## config.mk

```make
export PLATFORM = ihp-sg13g2
export DESIGN_NAME = mmio_console
export DESIGN_NICKNAME = d
export VERILOG_FILES = /design/src/rtl/mmio_console.sv
export SDC_FILE = /design/constraint.sdc
export NUM_CORES = 1
export LEC_CHECK = 0
export ABC_AREA = 1
export BUFFER_PORTS_ARGS = -buffer_cell sg13g2_buf_4
export CORE_MARGIN = 17
export CORE_UTILIZATION = 30
export DETAILED_ROUTE_END_ITERATION = 10
export GPL_ROUTABILITY_DRIVEN = 0
export SLEW_MARGIN = 20
export SYNTH_ARGS = -nofsm -noshare
export SYNTH_HDL_FRONTEND = slang
export SYNTH_SLANG_ARGS = --single-unit
```

## constraint.sdc

```tcl
create_clock -name clk -period 1.75 [get_ports clk]
set_clock_uncertainty 0.1 [all_clocks]
set_input_delay 0.175 -clock clk [delete_from_list [all_inputs] [get_ports clk]]
set_output_delay 0.175 -clock clk [all_outputs]
set_load 0.05 [all_outputs]
```

## src/rtl/mmio_console.sv

```systemverilog
// Memory-mapped console and simulation-exit peripheral: TX FIFO drained over valid/ready, sticky halt.
// Optional MMIO_CONSOLE_DISPLAY_EN echoes characters and the exit code from simulation.
module mmio_console #(
  parameter logic [31:0] BASE_ADDR  = 32'h1000_0000,
  parameter int          FIFO_DEPTH = 8,
  parameter int          GAP_CYCLES = 4
) (
  input  logic        clk,
  input  logic        rst_n,
  input  logic [31:0] data_addr,
  input  logic [31:0] data_wdata,
  input  logic [3:0]  data_wmask,
  input  logic        data_wen,
  output logic [31:0] rdata,
  output logic        sel,
  output logic        tx_valid,
  output logic [7:0]  tx_data,
  input  logic        tx_ready,
  output logic        halt,
  output logic [31:0] exit_code
);

  localparam int PW = $clog2(FIFO_DEPTH);
  localparam int CW = PW + 1;
  localparam int GW = $clog2(GAP_CYCLES + 2);

  typedef enum logic [1:0] {IDLE, SEND, GAP} state_t;

  state_t        state_q, state_d;
  logic [GW-1:0] gap_cnt_q, gap_cnt_d;
  logic [PW-1:0] wr_ptr_q, wr_ptr_d;
  logic [PW-1:0] rd_ptr_q, rd_ptr_d;
  logic [CW-1:0] count_q, count_d;
  logic          overflow_q, overflow_d;
  logic          halt_q, halt_d;
  logic [31:0]   exit_code_q, exit_code_d;
  logic [7:0]    mem_q [FIFO_DEPTH];

  logic [1:0] offset;
  logic       wr_en, push_req, push_ok, pop, full, empty, exit_wr;
  logic       unused_addr_bits;

  assign unused_addr_bits = ^data_addr[1:0];

  assign offset   = data_addr[3:2];
  assign sel      = (data_addr[31:4] == BASE_ADDR[31:4]);
  assign wr_en    = data_wen && sel;
  assign full     = (count_q == CW'(FIFO_DEPTH));
  assign empty    = (count_q == '0);
  assign pop      = (state_q == SEND) && tx_ready;
  assign push_req = wr_en && (offset == 2'd0) && data_wmask[0];
  // A full FIFO still takes a push when the head leaves on the same edge.
  assign push_ok  = push_req && (!full || pop);
  assign exit_wr  = wr_en && (offset == 2'd2) && (data_wmask != 4'b0000);

  assign tx_valid  = (state_q == SEND);
  assign tx_data   = empty ? 8'h00 : mem_q[rd_ptr_q];
  assign halt      = halt_q;
  assign exit_code = exit_code_q;

  always_comb begin
    wr_ptr_d    = push_ok ? wr_ptr_q + 1'b1 : wr_ptr_q;
    rd_ptr_d    = pop ? rd_ptr_q + 1'b1 : rd_ptr_q;
    count_d     = count_q;
    if (push_ok && !pop)
      count_d = count_q + 1'b1;
    else if (!push_ok && pop)
      count_d = count_q - 1'b1;
    overflow_d  = overflow_q | (push_req && full && !pop);
    halt_d      = halt_q;
    exit_code_d = exit_code_q;
    if (exit_wr && !halt_q) begin
      halt_d      = 1'b1;
      exit_code_d = data_wdata;
    end
  end

  always_comb begin
    state_d   = state_q;
    gap_cnt_d = gap_cnt_q;
    case (state_q)
      IDLE: if (!empty) state_d = SEND;
      SEND: begin
        if (tx_ready) begin
          if (GAP_CYCLES == 0) begin
            state_d = IDLE;
          end else begin
            state_d   = GAP;
            gap_cnt_d = GW'(1);
          end
        end
      end
      GAP: begin
        if (gap_cnt_q >= GW'(GAP_CYCLES))
          state_d = IDLE;
        else
          gap_cnt_d = gap_cnt_q + 1'b1;
      end
      default: state_d = IDLE;
    endcase
  end

  always_ff @(posedge clk or negedge rst_n) begin
    if (!rst_n) begin
      state_q     <= IDLE;
      gap_cnt_q   <= '0;
      wr_ptr_q    <= '0;
      rd_ptr_q    <= '0;
      count_q     <= '0;
      overflow_q  <= 1'b0;
      halt_q      <= 1'b0;
      exit_code_q <= '0;
    end else begin
      state_q     <= state_d;
      gap_cnt_q   <= gap_cnt_d;
      wr_ptr_q    <= wr_ptr_d;
      rd_ptr_q    <= rd_ptr_d;
      count_q     <= count_d;
      overflow_q  <= overflow_d;
      halt_q      <= halt_d;
      exit_code_q <= exit_code_d;
    end
  end

  // Storage needs no reset: the head is masked to zero whenever the FIFO is empty.
  always_ff @(posedge clk) begin
    if (push_ok)
      mem_q[wr_ptr_q] <= data_wdata[7:0];
  end

  always_comb begin
    rdata = 32'h0;
    if (sel) begin
      case (offset)
        2'd1:    rdata = {16'h0, 8'(count_q), 5'h0, overflow_q, empty, full};
        2'd2:    rdata = exit_code_q;
        default: rdata = 32'h0;
      endcase
    end
  end

`ifdef MMIO_CONSOLE_DISPLAY_EN
  always @(posedge clk) begin
    if (rst_n && tx_valid && tx_ready)
      $write("%c", tx_data);
    if (rst_n && halt_d && !halt_q)
      $display("EXIT code=%0d", exit_code_d);
  end
`else
  // Synthesis builds carry no simulation output.
`endif

endmodule

```

==> results.md, run 1 <==
* Main synth FF type: dfrbpq_1
* Nets at 993
* DRT Pass-1 Iters at 4
* Number of buffers added on ports at 144
* Register bit total from synthesis at 113
* CTS sink cnt at 113
* Sequential area share after synthesis at 54.9%
* Fillers at 1,864
* Setup Buffers After CTS at 0
* Yosys warns at 1
* Power density over cell area at around 610 nW/um2
* Synth unique cells at 31
* Pin count of the biggest net entering global routing at 17
* Reg2Reg Depth at 12
* Type of the worst setup path: flip-flop to primary output
* DIE AREA at 47,200 um2
* Status: finished with violations
* RSZ-0062 raised after global routing: no
* H-tree depth at 5
* Crit-path most repeated cell: nand3_1
* Violated checks: fanout limit
* Global Route Usage Sum at 6.87%
* WL Metal3 at around 12,000 um
* Maximum VDD drop at slightly above 8000 uV
* Initial DRC count at 186
* Clk pin slew, worst setup/hold paths at 0.02 ns
* Leading post-synthesis cells by cell area: dfrbpq_1 (55%), o21ai_1 (7.1%), nand2_1 (6.4%)
* Starting Density at 31.0%
* Metal4 wire len at ~270 um
* Setup WS post-layout at 0.129 ns
* # rows at 47
* Worst R2R Setup Slack at 0.25 ns
* Drt wl/cell at 25.9 um
* Post-Syn Instances at between 500 and 600
* FF-to-FF End: count_q[3]
* Worst slew pin tran at between 0.2 and 0.3 ns
* Post-Syn Area per Cell at 17.0 um2
* RR Startpoint: count_q[2]
* Tcrit/Tclk final at approximately 93%
* Final Max Slew Viols at 0
* Max Buffers Root-to-Sink at 3
* Post-synth top area share at 54.9%
* First-pass GRT wire length at 37,300 um
* Area growth from synthesis to layout at 49.5%
* Tap cell count at 0
* Setup TNS at 0 ns
* DIE WIDTH at between 200 and 250 um
* Crit path depth at 8
* Critical path fanouts, max at 7
* WP buf/inv at 4
* Vias in the first global route at 5,310
* Final wirelength at 24,200 um
* Crit. End Element: primary output
* CP Data Required Time at 1.47 ns
* WL Metal2 at 12,200 um
* Place WS at 0.0373 ns
* Hold Fails Final Rpt at 0
* Mapped Area at 10,100 um2
* Max-Slew Margin vs Limit at around nine tenths
* Post-layout min period at between 1.5 and 2 ns
* CTS tree: done
* Core area at 32,500 um2
* Vias per cell at 5.40
* Fin util at 46.4%
* CTS buffer count at 49
* Share of layout cells above drive strength 1 at 27.4%
* Grt ovf at 0
* Leakage power at 1.22 uW
* Latest clock arrival within the worst-skew pair at between 0.3 and 0.4 ns
* Cell accounting for the most synthesized area: dfrbpq_1
* CP cell instances: inv_1 -> buf_2 -> buf_1 -> nand2b_1 -> nand3_1 -> nand3_1 -> and3_1 -> buf_4
* Dpl cell area at 12,900 um2
* FMAX at slightly above 600 MHz
* Worst EP arrival at 1.35 ns
* Synth top cells by count: dfrbpq_1 (113), nand2_1 (89), o21ai_1 (79)
* Initial antenna violation count at 0
* DRC viols at 0
* Largest stage delay, worst path at about 0.22 ns
* Origin of the worst setup path: rd_ptr_q[0]
* Max-fanout violation count at 1
* Die Y at 217 um
* Design area at 15,100 um2
* Via count at 5,046
* I/O pins at 147
* Placed wire-length estimate at 18,500 um
* Final antenna-violating net count at 0
* Worst Setup Start Kind: flip-flop
* Root Driver: buf_8
* Most frequent cell after synthesis: dfrbpq_1
* Worst Hold Class: input port to flip-flop
* Critical Path Sink: tx_data[3]
* Hold-critical path depth at 4
* Kind of cell adding the most delay to the critical path: buffers and inverters
* Number of antenna diodes at 0
* Worst path slowest cell: dfrbpq_2
* MaxCap Viol Count at 0
* # setup viols final at 0
## timing repair
| action | in CTS | in global routing |
|---|---|---|
| resized for setup | 0 | 8 |
| hold endpoints to repair | 47 | 0 |
| endpoints found under the setup margin | 0 | 23 |
| hold buffers | 35 | 0 |
## worst min-delay path by stage
stage	startpoint	to	slack, ns
after floorplan	overflow_q	overflow_q	0.16
after global placement	gap_cnt_q[1]	gap_cnt_q[1]	0.17
after detailed placement	mem_q[0][6]	mem_q[0][6]	0.18
after CTS	data_addr[2]	overflow_q	0.05
after global routing	data_addr[2]	overflow_q	0.10
final	data_addr[2]	overflow_q	0.06
## cell usage in the layout, fill, tap and decap left out
cell / count
buf_4: 148
dfrbpq_1: 112
nand2_1: 89
o21ai_1: 79
tiehi: 64
buf_1: 52
inv_1: 46
nand3_1: 41
nand2b_1: 36
dlygate4sd3_1: 35
and3_1: 33
buf_8: 33
mux2_1: 24
nor2_2: 19
a22oi_1: 18
buf_16: 16
nor2_1: 15
buf_2: 15
nand2_2: 10
a21oi_1: 8
nor3_1: 7
xnor2_1: 6
inv_2: 5
nor2b_2: 4
nor3_2: 3
nand4_1: 3
nor2b_1: 3
or2_1: 2
nor4_1: 2
nor4_2: 1
a21oi_2: 1
nand3b_1: 1
xor2_1: 1
a21o_1: 1
dfrbpq_2: 1
## area by class of cell
cell class                 count  area (um2)  share of cell area [%]
sequential                   113        5540                    36.8
multi-input combinational    407        4040                    26.8
timing repair buffer         250        3230                    21.5
clock buffer                  49        1500                    9.99
inverter                      36         205                    1.36
clock inverter                15        81.6                   0.542
tie                           64         464                    3.08
## layer usage
metal   part of all wire [%]  up-vias  track usage [%]
Metal5                     0        -                0
Metal4                   1.1        0                0
Metal3                    49       58             12.0
Metal2                    50     2291             15.9
Metal1                     -     2697                -
## tightest hold or removal path: stages
cell and delay [ns]:
buf_4 0.07, nor3_1 0.07, nand3_1 0.11, o21ai_1 0.07
## where the power goes
part           total [uW]  internal (uW)  switching [uW]
registers            3760           3680            73.5
clock network        3790           2730            1060
logic                1660            656            1000
total                9210           7070            2140
## sequential cells by signal (all words and copies together) (netlist names)
register	flops
overflow_q	1
wr_ptr_q	3
gap_cnt_q	3
exit_code	32
halt	1
count_q	4
state_q	2
rd_ptr_q	3
mem_q	64
## metrics by stage
step                      power [uW]  hold WS (ns)  instances
after floorplan                 4780         0.160        655
after global placement          5360         0.171        835
after detailed placement        5380         0.179        835
after CTS                       9240        0.0486        934
after global routing            9580         0.101        934
final                           9210        0.0618        934
## cells by family (layout without fill, tap and decap cells)
group | count (synthesis) | after routing | synth area share, %
compound gates | 107 | 107 | 10.0
xor+xnor | 7 | 7 | 1.01
buf+inv | 71 | 350 | 4.97
flops | 113 | 113 | 54.9
mux | 24 | 24 | 4.32
other cells | 1 | 64 | 0.0720
simple gates | 269 | 269 | 24.6
Power figures use the tool's default switching activity.
==> run 2, diff against run 1 <==
CORE_MARGIN = 30   (was 17)
clock period = 1.51 ns   (was 1.75 ns; I/O delays follow)
==> run 2 against run 1 <==
  * Clock power increased by 16%
  * Combinational power increased by 46%
  * Clock-buffer cell count unchanged
  * The flow finishes with violations (fanout limit, setup timing)
  * Register-to-register slack got worse by 0.21 ns
  * Total power increased by 22%
  * Sequential power increased by 16%
  * First-iteration DRC count decreased by 14%
==> results.md, run 2 (same netlist as run 1, synthesis figures left out) <==
* Initial antenna violation count at 0 (unchanged)
* Vias in the first global route at 5,400 (was 5,310)
* DIE AREA at 59,200 um2 (was 47,200 um2)
* DRC viols at 0 (unchanged)
* # setup viols final at 1 (was 0)
* Type of the worst setup path: flip-flop to primary output (unchanged)
* Max-fanout violation count at 1 (unchanged)
* DIE WIDTH at 243 um (was 217 um)
* Die Y at 243 um (was 217 um)
* Tcrit/Tclk final at 101%
* Reg2Reg Depth at 12 (unchanged)
* DRT Pass-1 Iters at 6 (was 4)
* Nets at 1,038 (was 993)
* Fillers at 1,890 (was 1,864)
* Place WS at -0.107 ns (was 0.0373 ns)
* Final antenna-violating net count at 0 (unchanged)
* Latest clock arrival within the worst-skew pair at 0.37 ns (was 0.36 ns)
* Final Max Slew Viols at 0 (unchanged)
* Most common cell after layout, fill and taps aside: buf_4 (unchanged)
* Clk pin slew, worst setup/hold paths at 0.02 ns (about the same)
* Violated checks: fanout limit, setup timing (was fanout limit)
* RSZ-0062 raised after global routing: yes (was no)
* CTS tree: done (unchanged)
* Number of antenna diodes at 0 (unchanged)
* Hold-critical path depth at 5 (was 4)
* Largest register FFs at 64 (unchanged)
* MaxCap Viol Count at 0 (unchanged)
* Worst EP arrival at 1.27 ns (was 1.35 ns)
* # rows at 48 (was 47)
* Starting Density at 30.4% (was 31.0%)
* Tap cell count at 0 (unchanged)
* Pin count of the biggest net entering global routing at 17 (unchanged)
* Leakage power at 1.23 uW (was 1.22 uW)
* Power density over cell area at 703 nW/um2 (was 611 nW/um2)
* Maximum VDD drop at 26,200 uV (was 8250 uV)
* Grt ovf at 0 (unchanged)
* Crit. End Element: primary output (unchanged)
* Hold Fails Final Rpt at 0 (unchanged)
* Placed wire-length estimate at 20,600 um (was 18,500 um)
* Vias per cell at 5.28 (was 5.40)
* FMAX at about 660 MHz
* Root Driver: buf_8 (unchanged)
* I/O pins at 147 (unchanged)
* Critical path fanouts, max at 6 (was 7)
* First-pass GRT wire length at 38,900 um (was 37,300 um)
* Global Route Usage Sum at 5.91% (was 6.87%)
* CTS sink cnt at 113 (unchanged)
* H-tree depth at 5 (unchanged)
* Post-layout min period at 1.52 ns
* Commonest non-fill, non-tap cells in the layout: buf_4 (158), dfrbpq_1 (110), nand2_1 (89) (was buf_4 (148), dfrbpq_1 (112), nand2_1 (89))
* Max Buffers Root-to-Sink at 3 (unchanged)
* Register with the most flip-flops: mem_q (unchanged)
* Core area at 33,200 um2 (was 32,500 um2)
* Initial DRC count at 160 (was 186)
* Setup WS post-layout at -0.0146 ns (was 0.129 ns)
* Via count at 5,170 (was 5,046)
* Overall Power at 11,200 uW (was 9210 uW)
* Number of buffers added on ports at 144 (unchanged)
* Drt wl/cell at 27.2 um (was 25.9 um)
* Worst Hold Class: input port to flip-flop (unchanged)
* Area growth from synthesis to layout at 57.9% (was 49.5%)
* Final wirelength at 26,600 um (was 24,200 um)
* Status: finished with violations (unchanged)
* Worst Setup Start Kind: flip-flop (unchanged)
* Worst slew pin tran at 0.286 ns (was 0.264 ns)
* Max-Slew Margin vs Limit at 88.6% (was 89.5%)
* CTS buffer count at 49 (unchanged)
* CP Data Required Time at 1.26 ns (was 1.47 ns)
* Share of layout cells above drive strength 1 at 31.1% (was 27.4%)
run 2: changes by cell type in the layout (fill, tap and decap cells not counted), moves of 4 or more:
cell,change
buf_8,+23
buf_1,+13
inv_4,+4
and3_1,-7
inv_1,-4
buf_4,+10
and3_2,+7
run 2: final cells by class:
| class | count | area (um2) | share of cell area, % |
|---|---|---|---|
| inverters | 36 | 227 | 1.43 |
| repair buffers | 295 | 4040 | 25.4 |
| flip-flops and latches | 113 | 5540 | 34.8 |
| tie cells | 64 | 464 | 2.92 |
| clock inverters | 15 | 81.6 | 0.513 |
| clock buffers | 49 | 1500 | 9.46 |
| multi-input cells | 407 | 4050 | 25.4 |
run 2: path summary, 6_finish.rpt:
check / slack, ns / start / to
worst max register to register: 0.04 / state_q[0] / mem_q[3][2]
worst min-delay path: 0.08 / data_addr[2] / overflow_q
min in group asynchronous: 0.27 / rst_n / halt
worst min register to register: 0.18 / mem_q[5][1] / mem_q[5][1]
worst max-delay path: -0.01 / rd_ptr_q[0] / tx_data[5]
max in group asynchronous: 0.60 / rst_n / exit_code[3]
run 2: stage by stage:
stage | hold WS [ns] | std cells | TNS, ns | util [%] | cell area (um2)
4_1_cts | 0.0584 | 965 | -0.229 | 47.3 | 15700
3_5_place_dp | 0.179 | 864 | -3.66 | 40.0 | 13300
6_report | 0.0811 | 979 | -0.0146 | 47.9 | 15900
3_3_place_gp | 0.172 | 864 | -2.53 | 40.0 | 13300
2_1_floorplan | 0.148 | 655 | -0.0136 | - | 10500
5_1_grt | 0.0660 | 979 | -1.31 | 47.9 | 15900
run 2: metal layers:
metal,GRT usage [%],up-vias,routed length (um)
Metal1,-,2784,-
Metal5,0,-,0
Metal2,13.1,2327,12900
Metal3,10.7,59,13500
Metal4,0,0,230
run 2: power by group:
group	switching [uW]	internal (uW)	total, uW
clock network	1230	3160	4390
registers	96.8	4280	4370
logic	1270	1160	2420
run 2: worst max-delay path, stage by stage (launching register included):
cell and delay (ns):
dfrbpq_2 0.24, inv_4 0.06, buf_8 0.08, nand2b_1 0.04, nand3_1 0.14, nand3_1 0.07, and3_2 0.16, buf_8 0.09
run 2: repair_timing:
| item | CTS | global route |
|---|---|---|
| hold buffers | 35 | 0 |
| gates cloned | 0 | 0 |
| endpoints found under the hold margin | 41 | 0 |
| setup buffers | 2 | 15 |
| endpoints found under the setup margin | 17 | 51 |
| gates resized for setup | 51 | 19 |
| pin swaps | 20 | 18 |
==> run 3, diff against run 2 <==
GPL_TIMING_DRIVEN = 0   (was default)
HOLD_SLACK_MARGIN = 0.03   (was default)
==> run 3 against run 2 <==
  * The run still ends with fanout limit, setup timing unresolved
  * Clock-buffer cell count stayed put
  * Via count is 5.0% higher
  * Wire length is 14% higher
  * Sequential share of layout area is 0.90 points lower
  * Fmax is 8.3% lower
  * Non-clock buffer count is 9 higher
  * Critical path depth is 2 higher
  * Worst hold slack worse by 0.0053 ns
  * Die area stayed put
  * Largest cell class unchanged
==> results.md, run 3 (same netlist as run 1, synthesis figures left out) <==
* Status: finished with violations (unchanged)
* Violated checks: fanout limit, setup timing (unchanged)
* Initial DRC count at 263 (was 160)
* Type of the worst setup path: flip-flop to primary output (unchanged)
* Core area at 33,200 um2 (unchanged)
* Layout Cells excl Fill at 988 (was 979)
* MaxCap Viol Count at 0 (unchanged)
* Worst Hold Class: input port to flip-flop (unchanged)
* Leakage power at 1.21 uW (was 1.23 uW)
* Largest stage delay, worst path at 0.19 ns (was 0.24 ns)
* Critical path fanouts, max at 8 (was 6)
* Worst R2R Setup Slack at 0.03 ns (was 0.04 ns)
* Max-fanout violation count at 1 (unchanged)
* Place WS at -0.452 ns (was -0.107 ns)
* Sw Share at 23.9% (was 23.2%)
* Fillers at 1,870 (was 1,890)
* Placed wire-length estimate at 22,100 um (was 20,600 um)
* CP cell instances: buf_8 -> buf_16 -> nor2_2 -> buf_8 -> buf_16 -> a22oi_1 -> nand3_1 -> and3_2 -> buf_8 (was inv_4 -> buf_8 -> nand2b_1 -> nand3_1 -> nand3_1 -> and3_2 -> buf_8)
* DRC viols at 0 (unchanged)
* I/O pins at 147 (unchanged)
* DIE WIDTH at 243 um (unchanged)
* Share of layout cells above drive strength 1 at 32.0% (was 31.1%)
* Most common cell after layout, fill and taps aside: buf_4 (unchanged)
* Commonest non-fill, non-tap cells in the layout: buf_4 (137), dfrbpq_1 (109), nand2_1 (86) (was buf_4 (158), dfrbpq_1 (110), nand2_1 (89))
* Max Buffers Root-to-Sink at 3 (unchanged)
* Tap cell count at 0 (unchanged)
* Worst EP arrival at 1.41 ns (was 1.27 ns)
* # setup viols final at 8 (was 1)
* Maximum VDD drop at 17,900 uV (was 26,200 uV)
* Internal power at 8750 uW (was 8590 uW)
* Root Driver: buf_8 (unchanged)
* # rows at 48 (unchanged)
* Starting Density at 30.4% (unchanged)
* Post-layout min period at 1.66 ns (was 1.52 ns)
* Worst Setup Start Kind: flip-flop (unchanged)
* RSZ-0062 raised after global routing: yes (unchanged)
* CTS buffer count at 49 (unchanged)
* Grt ovf at 0 (unchanged)
* CP Data Required Time at 1.26 ns (about the same)
* Die Y at 243 um (unchanged)
* FMAX at 602 MHz (was 656 MHz)
* Initial antenna violation count at 0 (unchanged)
* CTS sink cnt at 113 (unchanged)
* Hold path endpoint: overflow_q (unchanged)
* Hold-critical path depth at 5 (unchanged)
* Fin util at 49.2% (was 47.9%)
* Overall Power at 11,500 uW (was 11,200 uW)
* Via count at 5,428 (was 5,170)
* Power density over cell area at 704 nW/um2 (was 703 nW/um2)
* Setup WS post-layout at -0.152 ns (was -0.0146 ns)
* Largest register FFs at 64 (unchanged)
* Number of buffers added on ports at 144 (unchanged)
* First-pass GRT wire length at 42,500 um (was 38,900 um)
* CTS tree: done (unchanged)
* Global Route Usage Sum at 6.54% (was 5.91%)
* Dpl cells at 840 (was 864)
* Drt wl/cell at 30.7 um (was 27.2 um)
* Clk pin slew, worst setup/hold paths at 0.02 ns (about the same)
* Hold Fails Final Rpt at 0 (unchanged)
* Crit-path most repeated cell: buf_8
* Nets at 1,047 (was 1,038)
* Register with the most flip-flops: mem_q (unchanged)
* Worst path slowest cell: dfrbpq_2 (unchanged)
* FF-to-FF End: mem_q[4][6] (was mem_q[3][2])
* Final Max Slew Viols at 0 (unchanged)
* Latest clock arrival within the worst-skew pair at 0.36 ns (was 0.37 ns)
* Area growth from synthesis to layout at 62.1% (was 57.9%)
* Net switching power at 2750 uW (was 2590 uW)
* Sequential Power Share at 38.0% (was 39.1%)
* RR Startpoint: state_q[0] (unchanged)
* Vias in the first global route at 5,601 (was 5,400)
* Final antenna-violating net count at 0 (unchanged)
* Worst slew pin tran at 0.272 ns (was 0.286 ns)
* Tcrit/Tclk final at 110% (was 101%)
* Vias per cell at 5.49 (was 5.28)
* Number of antenna diodes at 0 (unchanged)
* Final wirelength at 30,300 um (was 26,600 um)
* WP buf/inv at 5 (was 3)
* Max-Slew Margin vs Limit at 89.2% (was 88.6%)
* Pin count of the biggest net entering global routing at 17 (unchanged)
* Reg2Reg Depth at 13 (was 12)
* Crit. End Element: primary output (unchanged)
* Hold Startpoint: data_addr[2] (unchanged)
* Logic pwr share at 23.5% (was 21.6%)
* Clk pwr share at 38.5% (was 39.3%)
* DIE AREA at 59,200 um2 (unchanged)
* H-tree depth at 5 (unchanged)
* DRT Pass-1 Iters at 4 (was 6)
* Kind of cell adding the most delay to the critical path: buffers and inverters (was simple AND/OR/NAND/NOR gates)
-- run 3: cell types whose count changed in the layout (fill, tap and decap cells not counted), sizes merged --
cell  before  now
buf      309  318
-- run 3: worst min-delay path, stage by stage --
cell     delay, ns
buf_4         0.07
nor3_1        0.06
nand3_1       0.06
buf_4         0.10
o21ai_1       0.06
-- run 3: per-layer routing --
metal   up-vias  routed length [um]  track usage [%]
Metal1     2815                   -                -
Metal2     2517               15200             15.2
Metal3       96               14500             11.3
Metal4        0                 554                0
Metal5        -                   0                0
-- run 3: power by group through the flow --
| stage | Clock, uW | Combinational, uW | Sequential [uW] |
|---|---|---|---|
| 2_1_floorplan | 0 | 1200 | 4340 |
| 3_3_place_gp | 0 | 1840 | 4360 |
| 3_5_place_dp | 0 | 1930 | 4360 |
| 4_1_cts | 4440 | 2510 | 4370 |
| 5_1_grt | 4620 | 2900 | 4390 |
| 6_report | 4440 | 2700 | 4370 |
-- run 3: layout make-up --
cell class | instances | area (um2) | share of cell area (%)
sequential | 113 | 5540 | 33.9
inverter | 36 | 216 | 1.32
clock buffer | 49 | 1500 | 9.21
clock inverter | 15 | 81.6 | 0.500
tie | 64 | 464 | 2.84
timing repair buffer | 271 | 3950 | 24.2
buffer | 33 | 486 | 2.98
multi-input combinational | 407 | 4090 | 25.0
-- run 3: how the worst max path moves through the flow --
stage          cells after the start     startpoint             to
2_1_floorplan                     14     state_q[0]     count_q[3]
3_5_place_dp                      14  data_addr[28]  exit_code[21]
3_3_place_gp                      11  data_addr[23]    mem_q[7][0]
5_1_grt                            8    rd_ptr_q[1]     tx_data[2]
4_1_cts                            9    rd_ptr_q[0]     tx_data[1]
6_report                           9    rd_ptr_q[0]     tx_data[2]
-- run 3: metrics by stage --
stage	hold WS [ns]	instance area, um2	setup TNS [ns]
finish	0.0757	16300	-1.08
global placement	0.172	12600	-13.69
detailed placement	0.179	12900	-35.48
floorplan	0.148	10500	-0.0136
CTS	0.0470	15700	-1.28
global route	0.0617	16300	-3.99
-- run 3: timing repair --
item,in CTS,in global routing
setup buffers,29,23
resized for setup,82,59
hold endpoints to repair,35,0
endpoints found under the setup margin,114,86
hold buffers,35,0
pin swaps,25,27
